--- src/rtl/vend_pkg.sv ---
// Shared types and constants for the vending-machine coin path.
// State encoding, coin codes and the credit width live here.
package vend_pkg;

    localparam int CREDIT_W = 8;

    typedef logic [CREDIT_W-1:0] credit_t;

    typedef enum logic [1:0] {
        IDLE      = 2'd0,
        ACTIVE    = 2'd1,
        VEND_WAIT = 2'd2,
        REFUND    = 2'd3
    } state_t;

    localparam logic [1:0] COIN_5   = 2'd0;
    localparam logic [1:0] COIN_10  = 2'd1;
    localparam logic [1:0] COIN_25  = 2'd2;
    localparam logic [1:0] COIN_100 = 2'd3;

    // Busy means the unit owns the credit and will not take coins.
    function automatic logic is_busy(input state_t s);
        return (s == VEND_WAIT) || (s == REFUND);
    endfunction

endpackage

--- src/rtl/coin_credit_unit_change_picker.sv ---
// Change picker: largest denomination that fits in the credit.
// Purely combinational; feeds the REFUND datapath.
module change_picker
    import vend_pkg::*;
#(
    parameter int VAL0 = 5,
    parameter int VAL1 = 10,
    parameter int VAL2 = 25,
    parameter int VAL3 = 100
) (
    input  logic [CREDIT_W-1:0] credit,
    output logic [1:0]          refund_coin,
    output logic [CREDIT_W-1:0] value,
    output logic                has_coin
);

    localparam logic [CREDIT_W-1:0] V0 = CREDIT_W'(VAL0);
    localparam logic [CREDIT_W-1:0] V1 = CREDIT_W'(VAL1);
    localparam logic [CREDIT_W-1:0] V2 = CREDIT_W'(VAL2);
    localparam logic [CREDIT_W-1:0] V3 = CREDIT_W'(VAL3);

    // Largest-first selection; below VAL0 nothing can be paid out.
    always_comb begin
        refund_coin = COIN_5;
        value       = V0;
        has_coin    = 1'b0;
        if (credit >= V3) begin
            refund_coin = COIN_100;
            value       = V3;
            has_coin    = 1'b1;
        end else if (credit >= V2) begin
            refund_coin = COIN_25;
            value       = V2;
            has_coin    = 1'b1;
        end else if (credit >= V1) begin
            refund_coin = COIN_10;
            value       = V1;
            has_coin    = 1'b1;
        end else if (credit >= V0) begin
            refund_coin = COIN_5;
            value       = V0;
            has_coin    = 1'b1;
        end
    end

endmodule

--- src/rtl/coin_credit_unit.sv ---
// Coin credit unit: accepts coins, strobes the controller,
// and pays change back largest coin first after vend or cancel.
module coin_credit_unit
    import vend_pkg::*;
#(
    parameter int VAL0       = 5,
    parameter int VAL1       = 10,
    parameter int VAL2       = 25,
    parameter int VAL3       = 100,
    parameter int MAX_CREDIT = 250
) (
    input  logic                clk,
    input  logic                rst,
    input  logic                coin_valid,
    input  logic [1:0]          coin_type,
    input  logic [CREDIT_W-1:0] price,
    input  logic                select,
    input  logic                cancel,
    input  logic                vend_done,
    input  logic                refund_ready,
    output logic                coin_pulse,
    output logic                check_pulse,
    output logic                reject,
    output logic [CREDIT_W-1:0] credit,
    output logic                sufficient,
    output logic                refund_valid,
    output logic [1:0]          refund_coin,
    output logic                busy
);

    localparam logic [CREDIT_W:0] MAX_C = (CREDIT_W+1)'(MAX_CREDIT);

    state_t        state, state_n;
    credit_t       credit_n;
    credit_t       price_q, price_q_n;
    logic          coin_pulse_n;
    logic          check_pulse_n;
    logic          reject_n;
    logic          sufficient_n;

    credit_t       coin_val;
    logic [CREDIT_W:0] sum;
    logic          fits;

    logic [1:0]    pick_coin;
    credit_t       pick_val;
    logic          pick_has;

    change_picker #(
        .VAL0 (VAL0),
        .VAL1 (VAL1),
        .VAL2 (VAL2),
        .VAL3 (VAL3)
    ) u_pick (
        .credit      (credit),
        .refund_coin (pick_coin),
        .value       (pick_val),
        .has_coin    (pick_has)
    );

    // Denomination lookup and overflow test at one extra bit.
    always_comb begin
        coin_val = CREDIT_W'(VAL0);
        unique case (coin_type)
            COIN_5:   coin_val = CREDIT_W'(VAL0);
            COIN_10:  coin_val = CREDIT_W'(VAL1);
            COIN_25:  coin_val = CREDIT_W'(VAL2);
            COIN_100: coin_val = CREDIT_W'(VAL3);
            default:  coin_val = CREDIT_W'(VAL0);
        endcase
        sum  = {1'b0, credit} + {1'b0, coin_val};
        fits = (sum <= MAX_C);
    end

    // Next-state, credit and strobe logic.
    always_comb begin
        state_n       = state;
        credit_n      = credit;
        price_q_n     = price_q;
        coin_pulse_n  = 1'b0;
        check_pulse_n = 1'b0;
        reject_n      = 1'b0;
        unique case (state)
            IDLE, ACTIVE: begin
                if ((state == ACTIVE) && cancel) begin
                    reject_n = coin_valid;
                    state_n  = REFUND;
                end else if (coin_valid) begin
                    if (fits) begin
                        credit_n     = sum[CREDIT_W-1:0];
                        coin_pulse_n = 1'b1;
                        state_n      = ACTIVE;
                    end else begin
                        reject_n = 1'b1;
                    end
                end else if ((state == ACTIVE) && select
                             && (credit >= price)) begin
                    price_q_n     = price;
                    check_pulse_n = 1'b1;
                    state_n       = VEND_WAIT;
                end
            end
            VEND_WAIT: begin
                reject_n = coin_valid;
                if (vend_done) begin
                    credit_n = credit - price_q;
                    state_n  = (credit_n == '0) ? IDLE : REFUND;
                end
            end
            REFUND: begin
                reject_n = coin_valid;
                if (pick_has) begin
                    if (refund_ready) begin
                        credit_n = credit - pick_val;
                        if (credit_n == '0) state_n = IDLE;
                    end
                end else begin
                    credit_n = '0;
                    state_n  = IDLE;
                end
            end
            default: state_n = IDLE;
        endcase
        sufficient_n = (state_n == ACTIVE) && (credit_n >= price);
    end

    // State, credit and registered strobes.
    always_ff @(posedge clk or posedge rst) begin
        if (rst) begin
            state       <= IDLE;
            credit      <= '0;
            price_q     <= '0;
            coin_pulse  <= 1'b0;
            check_pulse <= 1'b0;
            reject      <= 1'b0;
            sufficient  <= 1'b0;
        end else begin
            state       <= state_n;
            credit      <= credit_n;
            price_q     <= price_q_n;
            coin_pulse  <= coin_pulse_n;
            check_pulse <= check_pulse_n;
            reject      <= reject_n;
            sufficient  <= sufficient_n;
        end
    end

    // Change offer follows the registered state so reset kills it at once.
    always_comb begin
        refund_valid = (state == REFUND) && pick_has;
        refund_coin  = refund_valid ? pick_coin : COIN_5;
        busy         = is_busy(state);
    end

endmodule

--- config.mk ---
export PLATFORM = ihp-sg13g2
export DESIGN_NAME = coin_credit_unit
export DESIGN_NICKNAME = d
export VERILOG_FILES = /design/src/rtl/vend_pkg.sv /design/src/rtl/coin_credit_unit_change_picker.sv /design/src/rtl/coin_credit_unit.sv
export SDC_FILE = /design/constraint.sdc
export NUM_CORES = 1
export LEC_CHECK = 0
export ABC_AREA = 0
export BUFFER_PORTS_ARGS = -buffer_cell sg13g2_buf_2
export CORE_AREA = 35 35 124 161
export DETAILED_ROUTE_END_ITERATION = 6
export DIE_AREA = 0 0 159 196
export HOLD_SLACK_MARGIN = 0.03
export PLACE_DENSITY = 0.77
export SYNTH_ARGS = -nofsm -noshare
export SYNTH_HDL_FRONTEND = slang
export SYNTH_HIERARCHICAL = 1
export SYNTH_SLANG_ARGS = --single-unit
--- constraint.sdc ---
create_clock -name clk -period 2.7 [get_ports clk]
set_input_delay 0.81 -clock clk [delete_from_list [all_inputs] [get_ports clk]]
set_output_delay 0.81 -clock clk [all_outputs]
set_load 0.1 [all_outputs]
# Yosys cells after proc, flatten, opt, wreduce, memory -nomap -nowiden
# Cells that the tools add are included.
[totals]
in_bits = 17
ff_bits = 22
wordCells = 80
[op_classes]
n_addsub = 3
n_lt_le_gt_ge = 7
muxes = 41
bitwise = 2
n_reduce_logical = 13
n_eq_ne = 7
[ops]
columns = ["cell", "n"]
rows = [
  ["8-bit two-way mux", 8],
  ["8-bit case mux with 4 select lines", 1],
  ["2-bit two-way mux", 12],
  ["8-bit case mux with 3 select lines", 1],
  ["8-bit greater-or-equal comparator", 2],
  ["8-bit logical NOT", 2],
  ["1-bit two-way mux", 16],
  ["8-bit subtractor", 2],
  ["8-bit by 8-bit adder with 9-bit output", 1],
  ["9-bit by 8-bit <= comparator with 1-bit output, second input constant", 1],
  ["2-bit == test, second input constant", 4],
  ["8-bit by 3-bit greater-or-equal comparator with 1-bit output, second input constant", 1],
  ["8-bit by 4-bit greater-or-equal comparator with 1-bit output, second input constant", 1],
  ["8-bit by 5-bit greater-or-equal comparator with 1-bit output, second input constant", 1],
  ["8-bit by 7-bit greater-or-equal comparator with 1-bit output, second input constant", 1],
  ["2-bit by 1-bit == test with 1-bit output, second input constant", 3],
  ["2-bit case mux with 3 select lines", 1],
  ["1-bit logical AND", 5],
  ["2-bit logical NOT", 2],
  ["4-bit two-way mux", 1],
  ["4-bit AND reduction", 1],
  ["2-bit OR reduction", 2],
  ["1-bit NOT", 2],
  ["1-bit case mux with 2 select lines", 1],
  ["1-bit logical OR", 1],
]

# Logic depth before layout (Yosys ltp)
# Gate-level depths: netlist of the first run.
[logic_depth]
word_depth = 12
ltp_mapped = 19
depth_no_buf = 18

# By module
# Netlist of the first run, hierarchy kept.
[modules_own_cells]
columns = ["module", "cells_per_inst", "area_per_inst_um2", "instances"]
rows = [
  ["coin_credit_unit", 491, 5823.7, 1],
  ["change_picker", 24, 221.4, 1],
]

# Least setup slack after synthesis of the first run
# No wires, ideal clock.
[synth_timing]
kind = "register to register"
start = "register credit[2]"
end = "register sufficient"
setup_ns = 0.122
path_slack_ns = -0.147
period_less_slack_ns = 2.847
required_time_ns = 2.578
arrival_time_ns = 2.726
stages_incl_launch_ff = 19
path_buffers = 0
cell_sequence = "dfrbpq_1 > or3_2 > a21oi_1 > inv_1 > nor2_1 > nand2b_2 > a221oi_1 > nor2_1 > a221oi_1 > nor3_1 > o21ai_1 > xor2_1 > a21oi_2 > nor4_2 > inv_2 > nor3_2 > nand4_1 > nand4_1 > o21ai_1"
[synth_between]
elab_cells_between_ends = 39
cone_classes = "add/sub (3); order compare (7); eq/ne (1); mux (24); reduce/logical (4)"
[synth_lines]
columns = ["item", "line_no", "text"]
rows = [
  ["start: declaration", "coin_credit_unit.sv:24", "output logic [CREDIT_W-1:0] credit,"],
  ["start signal: assignment", "coin_credit_unit.sv:139", "credit <= credit_n;"],
  ["8-bit by 7-bit greater-or-equal comparator with 1-bit output", "coin_credit_unit_change_picker.sv:27", "if (credit >= V3) begin"],
  ["8-bit two-way mux", "coin_credit_unit_change_picker.sv:27", ""],
  ["net pick_val[5]", "coin_credit_unit.sv:46", "credit_t pick_val;"],
  ["8-bit subtractor", "coin_credit_unit.sv:114", "credit_n = credit - pick_val;"],
  ["8-bit two-way mux", "coin_credit_unit.sv:113", "if (refund_ready) begin"],
  ["8-bit two-way mux", "coin_credit_unit.sv:112", "if (pick_has) begin"],
  ["8-bit case mux with 3 select lines", "coin_credit_unit.sv:83", "unique case (state)"],
  ["net credit_n[7]", "coin_credit_unit.sv:34", "credit_t credit_n;"],
  ["8-bit greater-or-equal comparator", "coin_credit_unit.sv:124", "sufficient_n = (state_n == ACTIVE) && (credit_n >= price);"],
  ["1-bit logical AND", "coin_credit_unit.sv:124", ""],
  ["net sufficient_n", "coin_credit_unit.sv:39", "logic sufficient_n;"],
  ["end signal: assignment", "coin_credit_unit.sv:144", "sufficient <= sufficient_n;"],
  ["end: declaration", "coin_credit_unit.sv:25", "output logic sufficient,"],
]
# The timed path passes the listed nets, and every way through them passes these cells.
# A chain may end at the register's enable or synchronous reset.

# Final worst setup path of the first run
[layout_timing]
start = "input port coin_type[1]"
end = "register sufficient"
[layout_between]
elab_chain_cells = 10
elab_cells_between_ends = 18
cone_classes = "add/sub (1); order compare (2); eq/ne (4); mux (9); reduce/logical (2)"
[layout_rtl]
columns = ["item", "line_no", "text"]
rows = [
  ["start: declaration", "coin_credit_unit.sv:15", "input logic [1:0] coin_type,"],
  ["2-bit == test, or another cell as far along", "coin_credit_unit.sv:64", "unique case (coin_type)"],
  ["8-bit case mux with 4 select lines (*)", "coin_credit_unit.sv:64", ""],
  ["8-bit by 8-bit adder with 9-bit output (*)", "coin_credit_unit.sv:71", "sum = {1'b0, credit} + {1'b0, coin_val};"],
  ["9-bit by 8-bit <= comparator with 1-bit output", "coin_credit_unit.sv:72", "fits = (sum <= MAX_C);"],
  ["8-bit two-way mux (*)", "coin_credit_unit.sv:89", "if (fits) begin"],
  ["8-bit two-way mux (*)", "coin_credit_unit.sv:88", "end else if (coin_valid) begin"],
  ["8-bit two-way mux (*)", "coin_credit_unit.sv:85", "if ((state == ACTIVE) && cancel) begin"],
  ["8-bit case mux with 3 select lines (*)", "coin_credit_unit.sv:83", ""],
  ["net credit_n[6]", "coin_credit_unit.sv:34", ""],
  ["8-bit greater-or-equal comparator (*)", "coin_credit_unit.sv:124", ""],
  ["1-bit logical AND (*)", "coin_credit_unit.sv:124", ""],
  ["net sufficient_n", "coin_credit_unit.sv:39", ""],
]
# Mark *: on every way through the listed nets, which the timed path passes. The rest lies on a longest branch. The select of a mux whose other input is x is not followed.

==> metrics.json, run 1 <==
{
  "status": {"value": "completed"},
  "data_required_time_of_the_critical_path": {"value": 2.78, "unit": "ns"},
  "totalWireLength": {"value": 16.16, "unit": "mm"},
  "worst_slack": {"value": 0.05104, "unit": "ns"},
  "ys_ff_latch": {"value": 22},
  "globalRouteTotalUtil": {"value": 0.06562},
  "mappedNetlistArea": {"value": 6046, "unit": "sq um"},
  "worst_pin_slew": {"value": 0.3467, "unit": "ns"},
  "slew-limit-headroom": {"value": 0.8617},
  "fp.dieArea": {"value": 31160, "unit": "sq um"},
  "grt_start_max_net_pins": {"value": 9},
  "post_drt_via_cell_ratio": {"value": 6.903},
  "grt_pass1_wl": {"value": 24.63, "unit": "mm"},
  "drv_fanout": {"value": 0},
  "first_global_vias": {"value": 3772},
  "setup.worst_path.end": {"value": "sufficient$_DFF_PP0_"},
  "layout-area-overhead-vs-synth": {"value": 13.60, "unit": "%"},
  "boundaryPins": {"value": 33},
  "initial_core_util": {"value": 0.5628},
  "dp.final_hpwl": {"value": 12.99, "unit": "mm"},
  "die_w": {"value": 159, "unit": "um"},
  "sequential_share_of_the_synthesized_area": {"value": 0.1783},
  "post_drt_wl_per_cell": {"value": 25.64, "unit": "um"},
  "ir_drop": {"value": 7.705, "unit": "mV"},
  "final.period_utilization": {"value": 0.9811},
  "std_cell_rows": {"value": 32},
  "remaining_drc_errors": {"value": 0},
  "timing_worst_setup_path_type": {"value": "primary input to flop"},
  "root_buffer": {"value": "buf_4"},
  "design_power_total": {"value": 4.305, "unit": "mW"},
  "reg2reg_setup_slack": {"value": 0.05, "unit": "ns"},
  "cts.clk_slew.worst_paths": {"value": 0.05, "unit": "ns"},
  "multi_input_logic_area": {"value": 4233, "unit": "sq um"},
  "grt_setup_unrepaired": {"value": "true"},
  "timing.critical_path.fanout_max": {"value": 5},
  "detailedRoute.firstPassIterationCount": {"value": 4},
  "number_of_antenna_repair_diodes": {"value": 0},
  "postRouteAntennaNets": {"value": 0},
  "layout.area.seq": {"value": 1092, "unit": "sq um"},
  "max_clock_freq": {"value": 377.5, "unit": "MHz"},
  "synth-main-ff-cell": {"value": "dfrbpq_1"},
  "core": {"value": 10740, "unit": "sq um"},
  "gr-total-overflow": {"value": 0},
  "power.density_cell_area": {"value": 626.9, "unit": "nW/um^2"},
  "layoutNonFillerInstCount": {"value": 630},
  "crit_path_top_delay_cell": {"value": "and3_2"},
  "critPathMaxStageDelay": {"value": 0.18, "unit": "ns"},
  "cellLeakagePower": {"value": 270.9, "unit": "nW"},
  "ys_warn_count": {"value": 4},
  "pre_cts_slack": {"value": -0.2092, "unit": "ns"},
  "arrival_time_at_the_worst_endpoint": {"value": 2.73, "unit": "ns"},
  "cts_inserted_buffers": {"value": 5},
  "timing.critical_path.cells": {"value": "buf_2 > buf_1 > xor2_1 > a221oi_1 > or2_2 > o21ai_1 > nand3_1 > buf_2 > a221oi_1 > or3_1 > and3_1 > inv_1 > a22oi_1 > and3_2 > nand4_1 > nand4_1 > o21ai_1"},
  "final-hold-violation-count": {"value": 0},
  "critPathLaunch": {"value": "coin_type[1]"},
  "synthTopCellsByArea": {"value": "dfrbpq_1, o21ai_1, nand2_1, a221oi_1, a21oi_1"},
  "synth_top_area_cell": {"value": "dfrbpq_1"},
  "r2r_start": {"value": "credit[3]$_DFF_PP0_"},
  "numPortBuffers": {"value": 32},
  "clock_latency": {"value": 0.19, "unit": "ns"},
  "synth_cell_type_count": {"value": 41},
  "via_count": {"value": 4349},
  "tap-cell-count": {"value": 0},
  "final_max_slew_viol_count": {"value": 0},
  "timing.hold.worst.class": {"value": "flop to flop"},
  "mappedNetlistNets": {"value": 532},
  "avgSynthCellArea": {"value": 11.74, "unit": "sq um"},
  "fillerInstances": {"value": 604},
  "grt_antenna_before_repair": {"value": 0},
  "tritoncts_num_sinks": {"value": 22},
  "place.detailed.instances": {"value": 602},
  "setup_viol": {"value": 0},
  "synth_top_area_share": {"value": 0.1783},
  "total_number_of_nets_in_the_final_design": {"value": 646},
  "maxCapViolations": {"value": 0},
  "floorplan_die_height": {"value": 196, "unit": "um"},
  "setup.worst_path.end_class": {"value": "flop"},
  "timing.reg2reg.worst_path_depth": {"value": 20},
  "worstReg2RegEnd": {"value": "sufficient$_DFF_PP0_"},
  "cts_htree_levels": {"value": 2},
  "place.gp.congestion": {"value": 0.5164},
  "drtIter0Drc": {"value": 292},
  "clock_path_buffers": {"value": 2},
  "critical_path.startpoint_type": {"value": "primary input"},
  "clock-skew-final": {"value": 0.005944, "unit": "ns"},
  "post_synth_inst_count": {"value": 515},
  "post_route_cells_drive_above_1_share": {"value": 0.1635},
  "min_period": {"value": 2.649, "unit": "ns"},
  "tritoncts": {"value": "built"}
}
what timing repair did:
item	CTS	global route
gates resized for setup	2	22
hold buffers	0	0
setup endpoints to repair	1	1
hold endpoints to repair	0	0
setup buffers	6	14
pin swaps	6	20
metrics by stage:
step | instance area [sq um] | hold slack, ns | utilization | setup TNS, ns
floorplan | 6060 | 0.2625 | - | -0.007779
global placement | 6496 | 0.2760 | 0.6047 | -0.1840
detailed placement | 6496 | 0.2806 | 0.6047 | -0.2092
CTS | 6641 | 0.2944 | 0.6182 | 0
global route | 6868 | 0.3209 | 0.6394 | -0.1061
finish | 6868 | 0.2938 | 0.6394 | 0
synth_stat cells, drive strengths merged (13+ instances only):
cell / number
nand2: 56
nand2b: 17
xnor2: 13
inv: 43
dfrbpq: 22
nor2: 37
nand3: 29
o21ai: 54
and2: 22
a21oi: 36
nor3: 18
a221oi: 23
a22oi: 13
nor2b: 13
buf: 39
worst max-delay path, delay by kind of cell:
family,cells,cell delay (ns)
buffers and inverters,4,0.37
AO/OA/AOI/OAI,5,0.48
AND/OR/NAND/NOR,7,0.96
XOR/XNOR,1,0.13
placed cells by master, fill, tap and decap left out, types with 6 or more instances in the layout:
master and n:
a21o_1 12, a21oi_1 33, a221oi_1 23, a22oi_1 13, and2_1 21, and3_1 6, buf_1 99, buf_2 46
dfrbpq_1 14, dfrbpq_2 8, inv_1 38, inv_2 7, mux2_1 8, nand2_1 55, nand2b_1 12, nand3_1 29
nand3b_1 7, nand4_1 11, nor2_1 34, nor2b_1 12, nor3_1 13, o21ai_1 54, xnor2_1 13, xor2_1 6
registers in the layout, summed over array words and instances, names as in the netlist:
register     count
check_pulse      1
coin_pulse       1
credit           8
price_q          8
reject           1
state            2
sufficient       1
power breakdown:
part	switching, mW	internal [mW]
combinational	2.11	1.25
clock	0.0831	0.0749
sequential	0.115	0.668
total	2.31	2.00
cell families after synthesis:
logic type,share of synthesized area
AND/OR/NAND/NOR,0.3791
multiplexers,0.02401
other,0.001201
XOR/XNOR,0.04562
buffers and inverters,0.1312
flip-flops,0.1783
AO/OA/AOI/OAI,0.2406
worst min path at each step:
| stage | startpoint | cells past startpoint | slack [ns] | end |
|---|---|---|---|---|
| 6_report | price_q[6]$_DFFE_PP0P_ | 2 | 0.29 | price_q[6]$_DFFE_PP0P_ |
| 5_1_grt | price_q[6]$_DFFE_PP0P_ | 2 | 0.32 | price_q[6]$_DFFE_PP0P_ |
| 4_1_cts | price_q[6]$_DFFE_PP0P_ | 2 | 0.29 | price_q[6]$_DFFE_PP0P_ |
| 3_5_place_dp | price_q[6]$_DFFE_PP0P_ | 2 | 0.28 | price_q[6]$_DFFE_PP0P_ |
| 3_3_place_gp | price_q[6]$_DFFE_PP0P_ | 2 | 0.28 | price_q[6]$_DFFE_PP0P_ |
| 2_1_floorplan | price_q[6]$_DFFE_PP0P_ | 2 | 0.26 | price_q[6]$_DFFE_PP0P_ |
area by class of cell:
cell class                 count  share of cell area
sequential                    22              0.1590
multi-input combinational    410              0.6164
clock buffer                   6             0.01162
timing repair buffer         146              0.1744
clock inverter                 2            0.001585
inverter                      43             0.03593
tie                            1            0.001057
metal layers:
metal,track usage,routed length [um],vias to the layer above
Metal5,0,30,-
Metal4,0.009058,2011,6
Metal3,0.08751,6232,326
Metal2,0.1767,7882,1961
Metal1,-,-,2056
(Power assumes the default switching activity.)
==> run 2, diff against run 1 <==
--- a/config.mk
+++ b/config.mk
@@ -7,11 +7,11 @@
 export LEC_CHECK = 0
 export ABC_AREA = 0
 export BUFFER_PORTS_ARGS = -buffer_cell sg13g2_buf_2
-export CORE_AREA = 35 35 124 161
+export CORE_AREA = 35 35 139 142
 export DETAILED_ROUTE_END_ITERATION = 6
-export DIE_AREA = 0 0 159 196
+export DIE_AREA = 0 0 174 177
 export HOLD_SLACK_MARGIN = 0.03
-export PLACE_DENSITY = 0.77
+export PLACE_DENSITY = 0.78
 export SYNTH_ARGS = -nofsm -noshare
 export SYNTH_HDL_FRONTEND = slang
 export SYNTH_HIERARCHICAL = 1
==> metrics.json, run 2 (synthesis gave the netlist of run 1 again) <==
{
  "timing.reg2reg.worst_path_depth": {"value": 19, "change": "-5.0%"},
  "grt_start_max_net_pins": {"value": 9, "change": "unchanged"},
  "utilization": {"value": 0.6423, "change": "+0.002960"},
  "cts.clk_slew.worst_paths": {"value": 0.05, "unit": "ns", "change": "about the same"},
  "largest_registers": {"value": "credit (8), price_q (8), state (2)"},
  "setup.worst_path.end_class": {"value": "flop"},
  "std_cell_rows": {"value": 27, "change": "-16%"},
  "via_count": {"value": 4255, "change": "-2.2%"},
  "totalWireLength": {"value": 15.96, "unit": "mm", "change": "-1.2%"},
  "layout.cells.most_common_list": {"value": "buf_1, nand2_1, o21ai_1"},
  "fp.dieArea": {"value": 30800, "unit": "sq um", "change": "-1.2%"},
  "netSwitchingPower": {"value": 2.288, "unit": "mW", "change": "-0.88%"},
  "detailedRoute.firstPassIterationCount": {"value": 5, "change": "+1"},
  "clockPowerShare": {"value": 0.035, "change": "-0.002"},
  "remaining_drc_errors": {"value": 0, "change": "unchanged"},
  "initial_core_util": {"value": 0.5713, "change": "+0.008493"},
  "grt_antenna_before_repair": {"value": 0, "change": "unchanged"},
  "clock_path_buffers": {"value": 2, "change": "unchanged"},
  "globalRouteTotalUtil": {"value": 0.06646, "change": "+0.0008410"},
  "share_comb_of_total_power": {"value": 0.783, "change": "+0.002"},
  "place.detailed.instances": {"value": 598, "change": "-0.66%"},
  "drv_fanout": {"value": 0, "change": "unchanged"},
  "number_of_antenna_repair_diodes": {"value": 0, "change": "unchanged"},
  "r2r_start": {"value": "credit[1]$_DFF_PP0_"},
  "cts_htree_levels": {"value": 2, "change": "unchanged"},
  "drtIter0Drc": {"value": 333, "change": "+14%"},
  "tritoncts_num_sinks": {"value": 22, "change": "unchanged"},
  "layout-area-overhead-vs-synth": {"value": 12.42, "unit": "%"},
  "root_buffer": {"value": "buf_4"},
  "post_route_cells_drive_above_1_share": {"value": 0.1513, "change": "-0.01222"},
  "holdCritStartpoint": {"value": "price_q[6]$_DFFE_PP0P_"},
  "tritoncts": {"value": "built"},
  "total_number_of_nets_in_the_final_design": {"value": 644, "change": "-0.31%"},
  "postRouteAntennaNets": {"value": 0, "change": "unchanged"},
  "ir_drop": {"value": 15.74, "unit": "mV", "change": "+100%"},
  "design_power_total": {"value": 4.278, "unit": "mW", "change": "-0.63%"},
  "worst_pin_slew": {"value": 0.3228, "unit": "ns", "change": "-0.02385 ns"},
  "worstReg2RegEnd": {"value": "sufficient$_DFF_PP0_"},
  "clock-skew-final": {"value": 0.003812, "unit": "ns", "change": "-0.002132 ns"},
  "min_period": {"value": 2.741, "unit": "ns", "change": "+0.09225 ns"},
  "status": {"value": "complete, but fails checks"},
  "final_common_cell": {"value": "buf_1"},
  "die_w": {"value": 174, "unit": "um", "change": "+9.4%"},
  "holdPathStages": {"value": 2, "change": "unchanged"},
  "clock_latency": {"value": 0.19, "unit": "ns", "change": "about the same"},
  "core": {"value": 10580, "unit": "sq um", "change": "-1.5%"},
  "timing.critical_path.fanout_max": {"value": 5, "change": "unchanged"},
  "setup_viol": {"value": 1, "change": "+1"},
  "layoutNonFillerInstCount": {"value": 628, "change": "-0.32%"},
  "timing.hold.worst.class": {"value": "flop to flop"},
  "place.gp.congestion": {"value": 0.5053, "change": "-2.1%"},
  "reg2reg_setup_slack": {"value": -0.04, "unit": "ns", "change": "-0.09 ns"},
  "critical_path.startpoint_type": {"value": "flop"},
  "post_drt_via_cell_ratio": {"value": 6.775, "change": "-1.8%"},
  "boundaryPins": {"value": 33, "change": "unchanged"},
  "data_required_time_of_the_critical_path": {"value": 2.78, "unit": "ns", "change": "about the same"},
  "worst_slack": {"value": -0.04121, "unit": "ns", "change": "-0.09225 ns"},
  "maxCapViolations": {"value": 0, "change": "unchanged"},
  "cts_inserted_buffers": {"value": 5, "change": "unchanged"},
  "tap-cell-count": {"value": 0, "change": "unchanged"},
  "violations": {"value": "negative setup slack"},
  "numPortBuffers": {"value": 32, "change": "unchanged"},
  "cellLeakagePower": {"value": 266.2, "unit": "nW", "change": "-1.7%"},
  "timing_worst_setup_path_type": {"value": "flop to flop"},
  "post_drt_wl_per_cell": {"value": 25.42, "unit": "um", "change": "-0.89%"},
  "gr-total-overflow": {"value": 0, "change": "unchanged"},
  "power_switching_share": {"value": 0.5348, "change": "-0.001344"},
  "setup_tns": {"value": -0.04121, "unit": "ns", "change": "-0.04121 ns"},
  "power.density_cell_area": {"value": 629.5, "unit": "nW/um^2", "change": "+0.41%"},
  "first_global_vias": {"value": 3882, "change": "+2.9%"},
  "final-hold-violation-count": {"value": 0, "change": "unchanged"},
  "p_int": {"value": 1.990, "unit": "mW", "change": "-0.34%"},
  "dp.final_hpwl": {"value": 12.94, "unit": "mm", "change": "-0.42%"},
  "ctsHoldBuffers": {"value": 0, "change": "unchanged"},
  "p_seq_frac": {"value": 0.182, "change": "about the same"},
  "grt_setup_unrepaired": {"value": "true"},
  "floorplan_die_height": {"value": 177, "unit": "um", "change": "-9.7%"},
  "final_max_slew_viol_count": {"value": 0, "change": "unchanged"},
  "max_clock_freq": {"value": 364.8, "unit": "MHz", "change": "-3.4%"},
  "final.period_utilization": {"value": 1.015, "change": "+0.03417"},
  "arrival_time_at_the_worst_endpoint": {"value": 2.82, "unit": "ns", "change": "+0.09 ns"},
  "whs_endpoint": {"value": "price_q[6]$_DFFE_PP0P_"},
  "grt_pass1_wl": {"value": 24.72, "unit": "mm", "change": "+0.38%"},
  "slew-limit-headroom": {"value": 0.8712, "change": "+0.009514"}
}
-- run 2: cell count changes in the layout (fill, tap and decap cells not counted), moves of 2 or more --
cell | before | now
buf_1 | 99 | 97
nand2b_2 | 5 | 3
nor3_2 | 5 | 2
nand2b_1 | 12 | 14
nor3_1 | 13 | 16
-- run 2: routing by layer --
metal,GRT usage,share of wire,wire length (um),up-vias
Metal4,0.003147,0.099,1580,9
Metal3,0.09889,0.41,6573,261
Metal5,0,0.0026,42,-
Metal1,-,-,-,2045
Metal2,0.1727,0.49,7765,1940
-- run 2: area by class of cell --
| type | instances | area, sq um |
|---|---|---|
| multi-input cells | 410 | 4200 |
| clock inverters | 2 | 10.89 |
| fillers | 597 | 3785 |
| clock buffers | 6 | 79.83 |
| flip-flops and latches | 22 | 1092 |
| tie cells | 1 | 7.258 |
| repair buffers | 144 | 1161 |
| inverters | 43 | 244.9 |
-- run 2: what timing repair did --
action | 4_1_cts | 5_1_grt
endpoints found under the hold margin | 0 | 0
pin swaps | 9 | 24
endpoints found under the setup margin | 1 | 3
setup buffers | 8 | 14
resized for setup | 3 | 10
-- run 2: how the worst max path moves through the flow --
stage / startpoint / endpoint / slack [ns] / depth (start not counted)
floorplan: coin_type[0] / sufficient$_DFF_PP0_ / -0.008 / 16
global placement: coin_type[0] / sufficient$_DFF_PP0_ / -0.13 / 17
detailed placement: coin_type[0] / sufficient$_DFF_PP0_ / -0.25 / 15
CTS: coin_type[0] / sufficient$_DFF_PP0_ / 0.006 / 17
global route: credit[1]$_DFF_PP0_ / sufficient$_DFF_PP0_ / -0.21 / 19
finish: credit[1]$_DFF_PP0_ / sufficient$_DFF_PP0_ / -0.04 / 19
-- run 2: stage by stage --
| step | hold WS, ns | cell area, sq um | setup slack (ns) |
|---|---|---|---|
| 3_3_place_gp | 0.2740 | 6479 | -0.1337 |
| 4_1_cts | 0.2924 | 6661 | 0.005696 |
| 5_1_grt | 0.3144 | 6797 | -0.2123 |
| 3_5_place_dp | 0.2791 | 6479 | -0.2470 |
| 2_1_floorplan | 0.2625 | 6060 | -0.007779 |
| 6_report | 0.2900 | 6797 | -0.04121 |
-- run 2: worst max-delay path, cell delays in order, from the launching register on --
cell and delay (ns):
dfrbpq_2 0.20, or3_1 0.19, a221oi_1 0.25, nor2_2 0.10
nand2b_2 0.06, a221oi_1 0.12, buf_2 0.12, o21ai_1 0.22
buf_1 0.14, a21o_1 0.12, nand3_1 0.10, a221oi_1 0.18
nand2b_1 0.13, and4_2 0.21, inv_2 0.05, nand4_1 0.04
and3_2 0.16, nand4_1 0.10, nand4_1 0.08, o21ai_1 0.05
-- run 2: power by group through the flow --
| stage | Clock (mW) | Sequential [mW] | Combinational, mW |
|---|---|---|---|
| floorplan | 0 | 1.02 | 2.21 |
| global placement | 0 | 0.774 | 3.03 |
| detailed placement | 0 | 0.780 | 3.12 |
| CTS | 0.150 | 0.774 | 3.19 |
| global route | 0.166 | 0.789 | 3.64 |
| finish | 0.149 | 0.778 | 3.35 |
==> run 3, diff against run 2 <==
--- a/config.mk
+++ b/config.mk
@@ -7,11 +7,11 @@
 export LEC_CHECK = 0
 export ABC_AREA = 0
 export BUFFER_PORTS_ARGS = -buffer_cell sg13g2_buf_2
-export CORE_AREA = 35 35 139 142
+export CORE_AREA = 35 35 129 155
 export DETAILED_ROUTE_END_ITERATION = 6
-export DIE_AREA = 0 0 174 177
+export DIE_AREA = 0 0 164 190
 export HOLD_SLACK_MARGIN = 0.03
-export PLACE_DENSITY = 0.78
+export PLACE_DENSITY = 0.76
 export SYNTH_ARGS = -nofsm -noshare
 export SYNTH_HDL_FRONTEND = slang
 export SYNTH_HIERARCHICAL = 1
==> metrics.json, run 3 (synthesis gave the netlist of run 1 again) <==
{
  "timing.reg2reg.worst_path_depth": {"value": 19, "change": "unchanged"},
  "place.detailed.instances": {"value": 600, "change": "+0.33%"},
  "ir_drop": {"value": 7.436, "unit": "mV", "change": "-53%"},
  "postLayoutCellArea": {"value": 6913, "unit": "sq um", "change": "+1.7%"},
  "final_common_cell": {"value": "buf_1"},
  "utilization": {"value": 0.6303, "change": "-0.01204"},
  "drtIter0Drc": {"value": 342, "change": "+2.7%"},
  "timing.critical_path.fanout_max": {"value": 4, "change": "-1"},
  "crit_path_top_delay_cell": {"value": "or3_1"},
  "grt_start_max_net_pins": {"value": 9, "change": "unchanged"},
  "grt_setup_unrepaired": {"value": "true"},
  "clock-skew-final": {"value": 0.002858, "unit": "ns", "change": "-0.0009539 ns"},
  "numPortBuffers": {"value": 32, "change": "unchanged"},
  "grt_antenna_before_repair": {"value": 0, "change": "unchanged"},
  "pre_cts_slack": {"value": -0.2415, "unit": "ns", "change": "+0.005560 ns"},
  "worstReg2RegEnd": {"value": "sufficient$_DFF_PP0_"},
  "design_power_total": {"value": 4.333, "unit": "mW", "change": "+1.3%"},
  "final_max_slew_viol_count": {"value": 0, "change": "unchanged"},
  "cts_htree_levels": {"value": 2, "change": "unchanged"},
  "p_int": {"value": 2.017, "unit": "mW", "change": "+1.4%"},
  "timing.critical_path.cells": {"value": "buf_8 > a21o_1 > a221oi_1 > buf_2 > buf_1 > o21ai_1 > nand3_1 > buf_1 > buf_1 > xnor2_1 > a21oi_1 > or3_1 > and4_1 > buf_1 > a221oi_1 > o21ai_1 > buf_1 > nor3_2 > a21oi_2 > o21ai_1"},
  "cts.clk_slew.worst_paths": {"value": 0.04, "unit": "ns", "change": "about the same"},
  "cellLeakagePower": {"value": 280.3, "unit": "nW", "change": "+5.3%"},
  "critical-path-top-cell-by-count": {"value": "buf_1"},
  "totalWireLength": {"value": 15.94, "unit": "mm", "change": "-0.15%"},
  "maxCapViolations": {"value": 0, "change": "unchanged"},
  "timing.hold.worst.class": {"value": "flop to flop"},
  "via_count": {"value": 4295, "change": "+0.94%"},
  "timing_worst_setup_path_type": {"value": "primary input to flop"},
  "floorplan_die_height": {"value": 190, "unit": "um", "change": "+7.3%"},
  "setup_viol": {"value": 1, "change": "unchanged"},
  "layout-area-overhead-vs-synth": {"value": 14.35, "unit": "%"},
  "cp_top_family": {"value": "compound AO/OA/AOI/OAI gates"},
  "place.gp.congestion": {"value": 0.5162, "change": "+2.2%"},
  "die_w": {"value": 164, "unit": "um", "change": "-5.7%"},
  "post_route_cells_drive_above_1_share": {"value": 0.1578, "change": "+0.006539"},
  "initial_core_util": {"value": 0.5512, "change": "-0.02013"},
  "clock_path_buffers": {"value": 2, "change": "unchanged"},
  "whs_endpoint": {"value": "price_q[6]$_DFFE_PP0P_"},
  "critPathMaxStageDelay": {"value": 0.19, "unit": "ns", "change": "-0.06 ns"},
  "max_clock_freq": {"value": 364.4, "unit": "MHz", "change": "-0.11%"},
  "remaining_drc_errors": {"value": 0, "change": "unchanged"},
  "status": {"value": "complete, but fails checks"},
  "placement.cell_area": {"value": 6485, "unit": "sq um", "change": "about the same"},
  "tritoncts": {"value": "built"},
  "setup.worst_path.end_class": {"value": "flop"},
  "first_global_vias": {"value": 3817, "change": "-1.7%"},
  "arrival_time_at_the_worst_endpoint": {"value": 2.81, "unit": "ns", "change": "about the same"},
  "drv_fanout": {"value": 0, "change": "unchanged"},
  "critical_path.startpoint_type": {"value": "primary input"},
  "clock_latency": {"value": 0.19, "unit": "ns", "change": "about the same"},
  "gr-total-overflow": {"value": 0, "change": "unchanged"},
  "min_period": {"value": 2.744, "unit": "ns", "change": "+0.003126 ns"},
  "worst-path-buf-inv": {"value": 7, "change": "+4"},
  "slew-limit-headroom": {"value": 0.8539, "change": "-0.01735"},
  "fp.dieArea": {"value": 31160, "unit": "sq um", "change": "+1.2%"},
  "worst_pin_slew": {"value": 0.3663, "unit": "ns", "change": "+0.04351 ns"},
  "post_drt_wl_per_cell": {"value": 24.90, "unit": "um", "change": "-2.0%"},
  "data_required_time_of_the_critical_path": {"value": 2.76, "unit": "ns", "change": "-0.02 ns"},
  "root_buffer": {"value": "buf_4"},
  "grt_pass1_wl": {"value": 24.70, "unit": "mm", "change": "about the same"},
  "post_drt_via_cell_ratio": {"value": 6.711, "change": "-0.95%"},
  "boundaryPins": {"value": 33, "change": "unchanged"},
  "total_number_of_nets_in_the_final_design": {"value": 657, "change": "+2.0%"},
  "worst_slack": {"value": -0.04433, "unit": "ns", "change": "-0.003126 ns"},
  "power_switching_share": {"value": 0.5344, "change": "about the same"},
  "dp.final_hpwl": {"value": 12.73, "unit": "mm", "change": "-1.6%"},
  "layoutNonFillerInstCount": {"value": 640, "change": "+1.9%"},
  "final.period_utilization": {"value": 1.016, "change": "+0.001158"},
  "power.density_cell_area": {"value": 626.8, "unit": "nW/um^2", "change": "-0.42%"},
  "number_of_antenna_repair_diodes": {"value": 0, "change": "unchanged"},
  "netSwitchingPower": {"value": 2.316, "unit": "mW", "change": "+1.2%"},
  "layout.cells.most_common_list": {"value": "buf_1, nand2_1, o21ai_1"},
  "reg2reg_setup_slack": {"value": 0, "unit": "ns", "change": "+0.04 ns"},
  "p_seq_frac": {"value": 0.185, "change": "+0.003"},
  "holdPathStages": {"value": 2, "change": "unchanged"},
  "globalRouteTotalUtil": {"value": 0.06715, "change": "+0.0006919"},
  "clockPowerShare": {"value": 0.032, "change": "-0.003"},
  "cts_inserted_buffers": {"value": 5, "change": "unchanged"},
  "ctsHoldBuffers": {"value": 0, "change": "unchanged"},
  "r2r_start": {"value": "credit[0]$_DFF_PP0_"},
  "tap-cell-count": {"value": 0, "change": "unchanged"},
  "std_cell_rows": {"value": 31, "change": "+15%"},
  "postRouteAntennaNets": {"value": 0, "change": "unchanged"},
  "detailedRoute.firstPassIterationCount": {"value": 5, "change": "unchanged"},
  "final-hold-violation-count": {"value": 0, "change": "unchanged"},
  "share_comb_of_total_power": {"value": 0.782, "change": "about the same"},
  "core": {"value": 10970, "unit": "sq um", "change": "+3.7%"},
  "holdCritStartpoint": {"value": "price_q[6]$_DFFE_PP0P_"},
  "largest_registers": {"value": "credit (8), price_q (8), state (2)"},
  "tritoncts_num_sinks": {"value": 22, "change": "unchanged"},
  "violations": {"value": "negative setup slack"}
}
==> run 3: tightest hold or removal path, cell delays in order, from the launching register on <==
cell      delay, ns
dfrbpq_1       0.18
nand2_1        0.04
o21ai_1        0.05
==> run 3: area by class of cell <==
cell class | instances | area, sq um
tie cells | 1 | 7.258
fillers | 642 | 4055
flip-flops and latches | 22 | 1092
repair buffers | 157 | 1256
multi-input cells | 410 | 4229
clock buffers | 5 | 72.58
clock inverters | 2 | 10.89
inverters | 43 | 244.9
==> run 3: how the worst max path moves through the flow <==
stage	slack [ns]	cells past startpoint	endpoint	startpoint
after floorplan	-0.008	16	sufficient$_DFF_PP0_	coin_type[0]
after global placement	-0.11	16	sufficient$_DFF_PP0_	coin_type[0]
after detailed placement	-0.24	17	sufficient$_DFF_PP0_	coin_type[0]
after CTS	0.00007	17	sufficient$_DFF_PP0_	coin_type[0]
after global routing	-0.19	19	sufficient$_DFF_PP0_	credit[0]$_DFF_PP0_
final	-0.04	20	sufficient$_DFF_PP0_	coin_type[0]
==> run 3: routing by layer <==
| metal | global-route usage | wire length [um] | up-vias |
|---|---|---|---|
| Metal4 | 0.003402 | 1561 | 0 |
| Metal1 | - | - | 2073 |
| Metal5 | 0 | 0 | - |
| Metal2 | 0.1810 | 7996 | 1982 |
| Metal3 | 0.09331 | 6379 | 240 |
==> run 3: per-stage QoR <==
| step | hold WS, ns | TNS (ns) |
|---|---|---|
| after global routing | 0.3281 | -0.1933 |
| after floorplan | 0.2625 | -0.007779 |
| after global placement | 0.2803 | -0.1079 |
| after CTS | 0.3131 | 0 |
| final | 0.3042 | -0.04433 |
| after detailed placement | 0.2895 | -0.2415 |
==> run 3: power groups by stage <==
stage          Clock, mW  Sequential, mW  Combinational (mW)
3_5_place_dp           0           0.810                3.08
5_1_grt            0.155           0.819                3.67
2_1_floorplan          0            1.02                2.21
6_report           0.141           0.802                3.39
4_1_cts            0.143           0.804                3.23
3_3_place_gp           0           0.808                2.98
==> run 3: repair_timing <==
item	CTS	global route
pin swaps	22	24
endpoints found under the setup margin	1	1
setup buffers	20	15
hold endpoints to repair	0	0
resized for setup	9	10
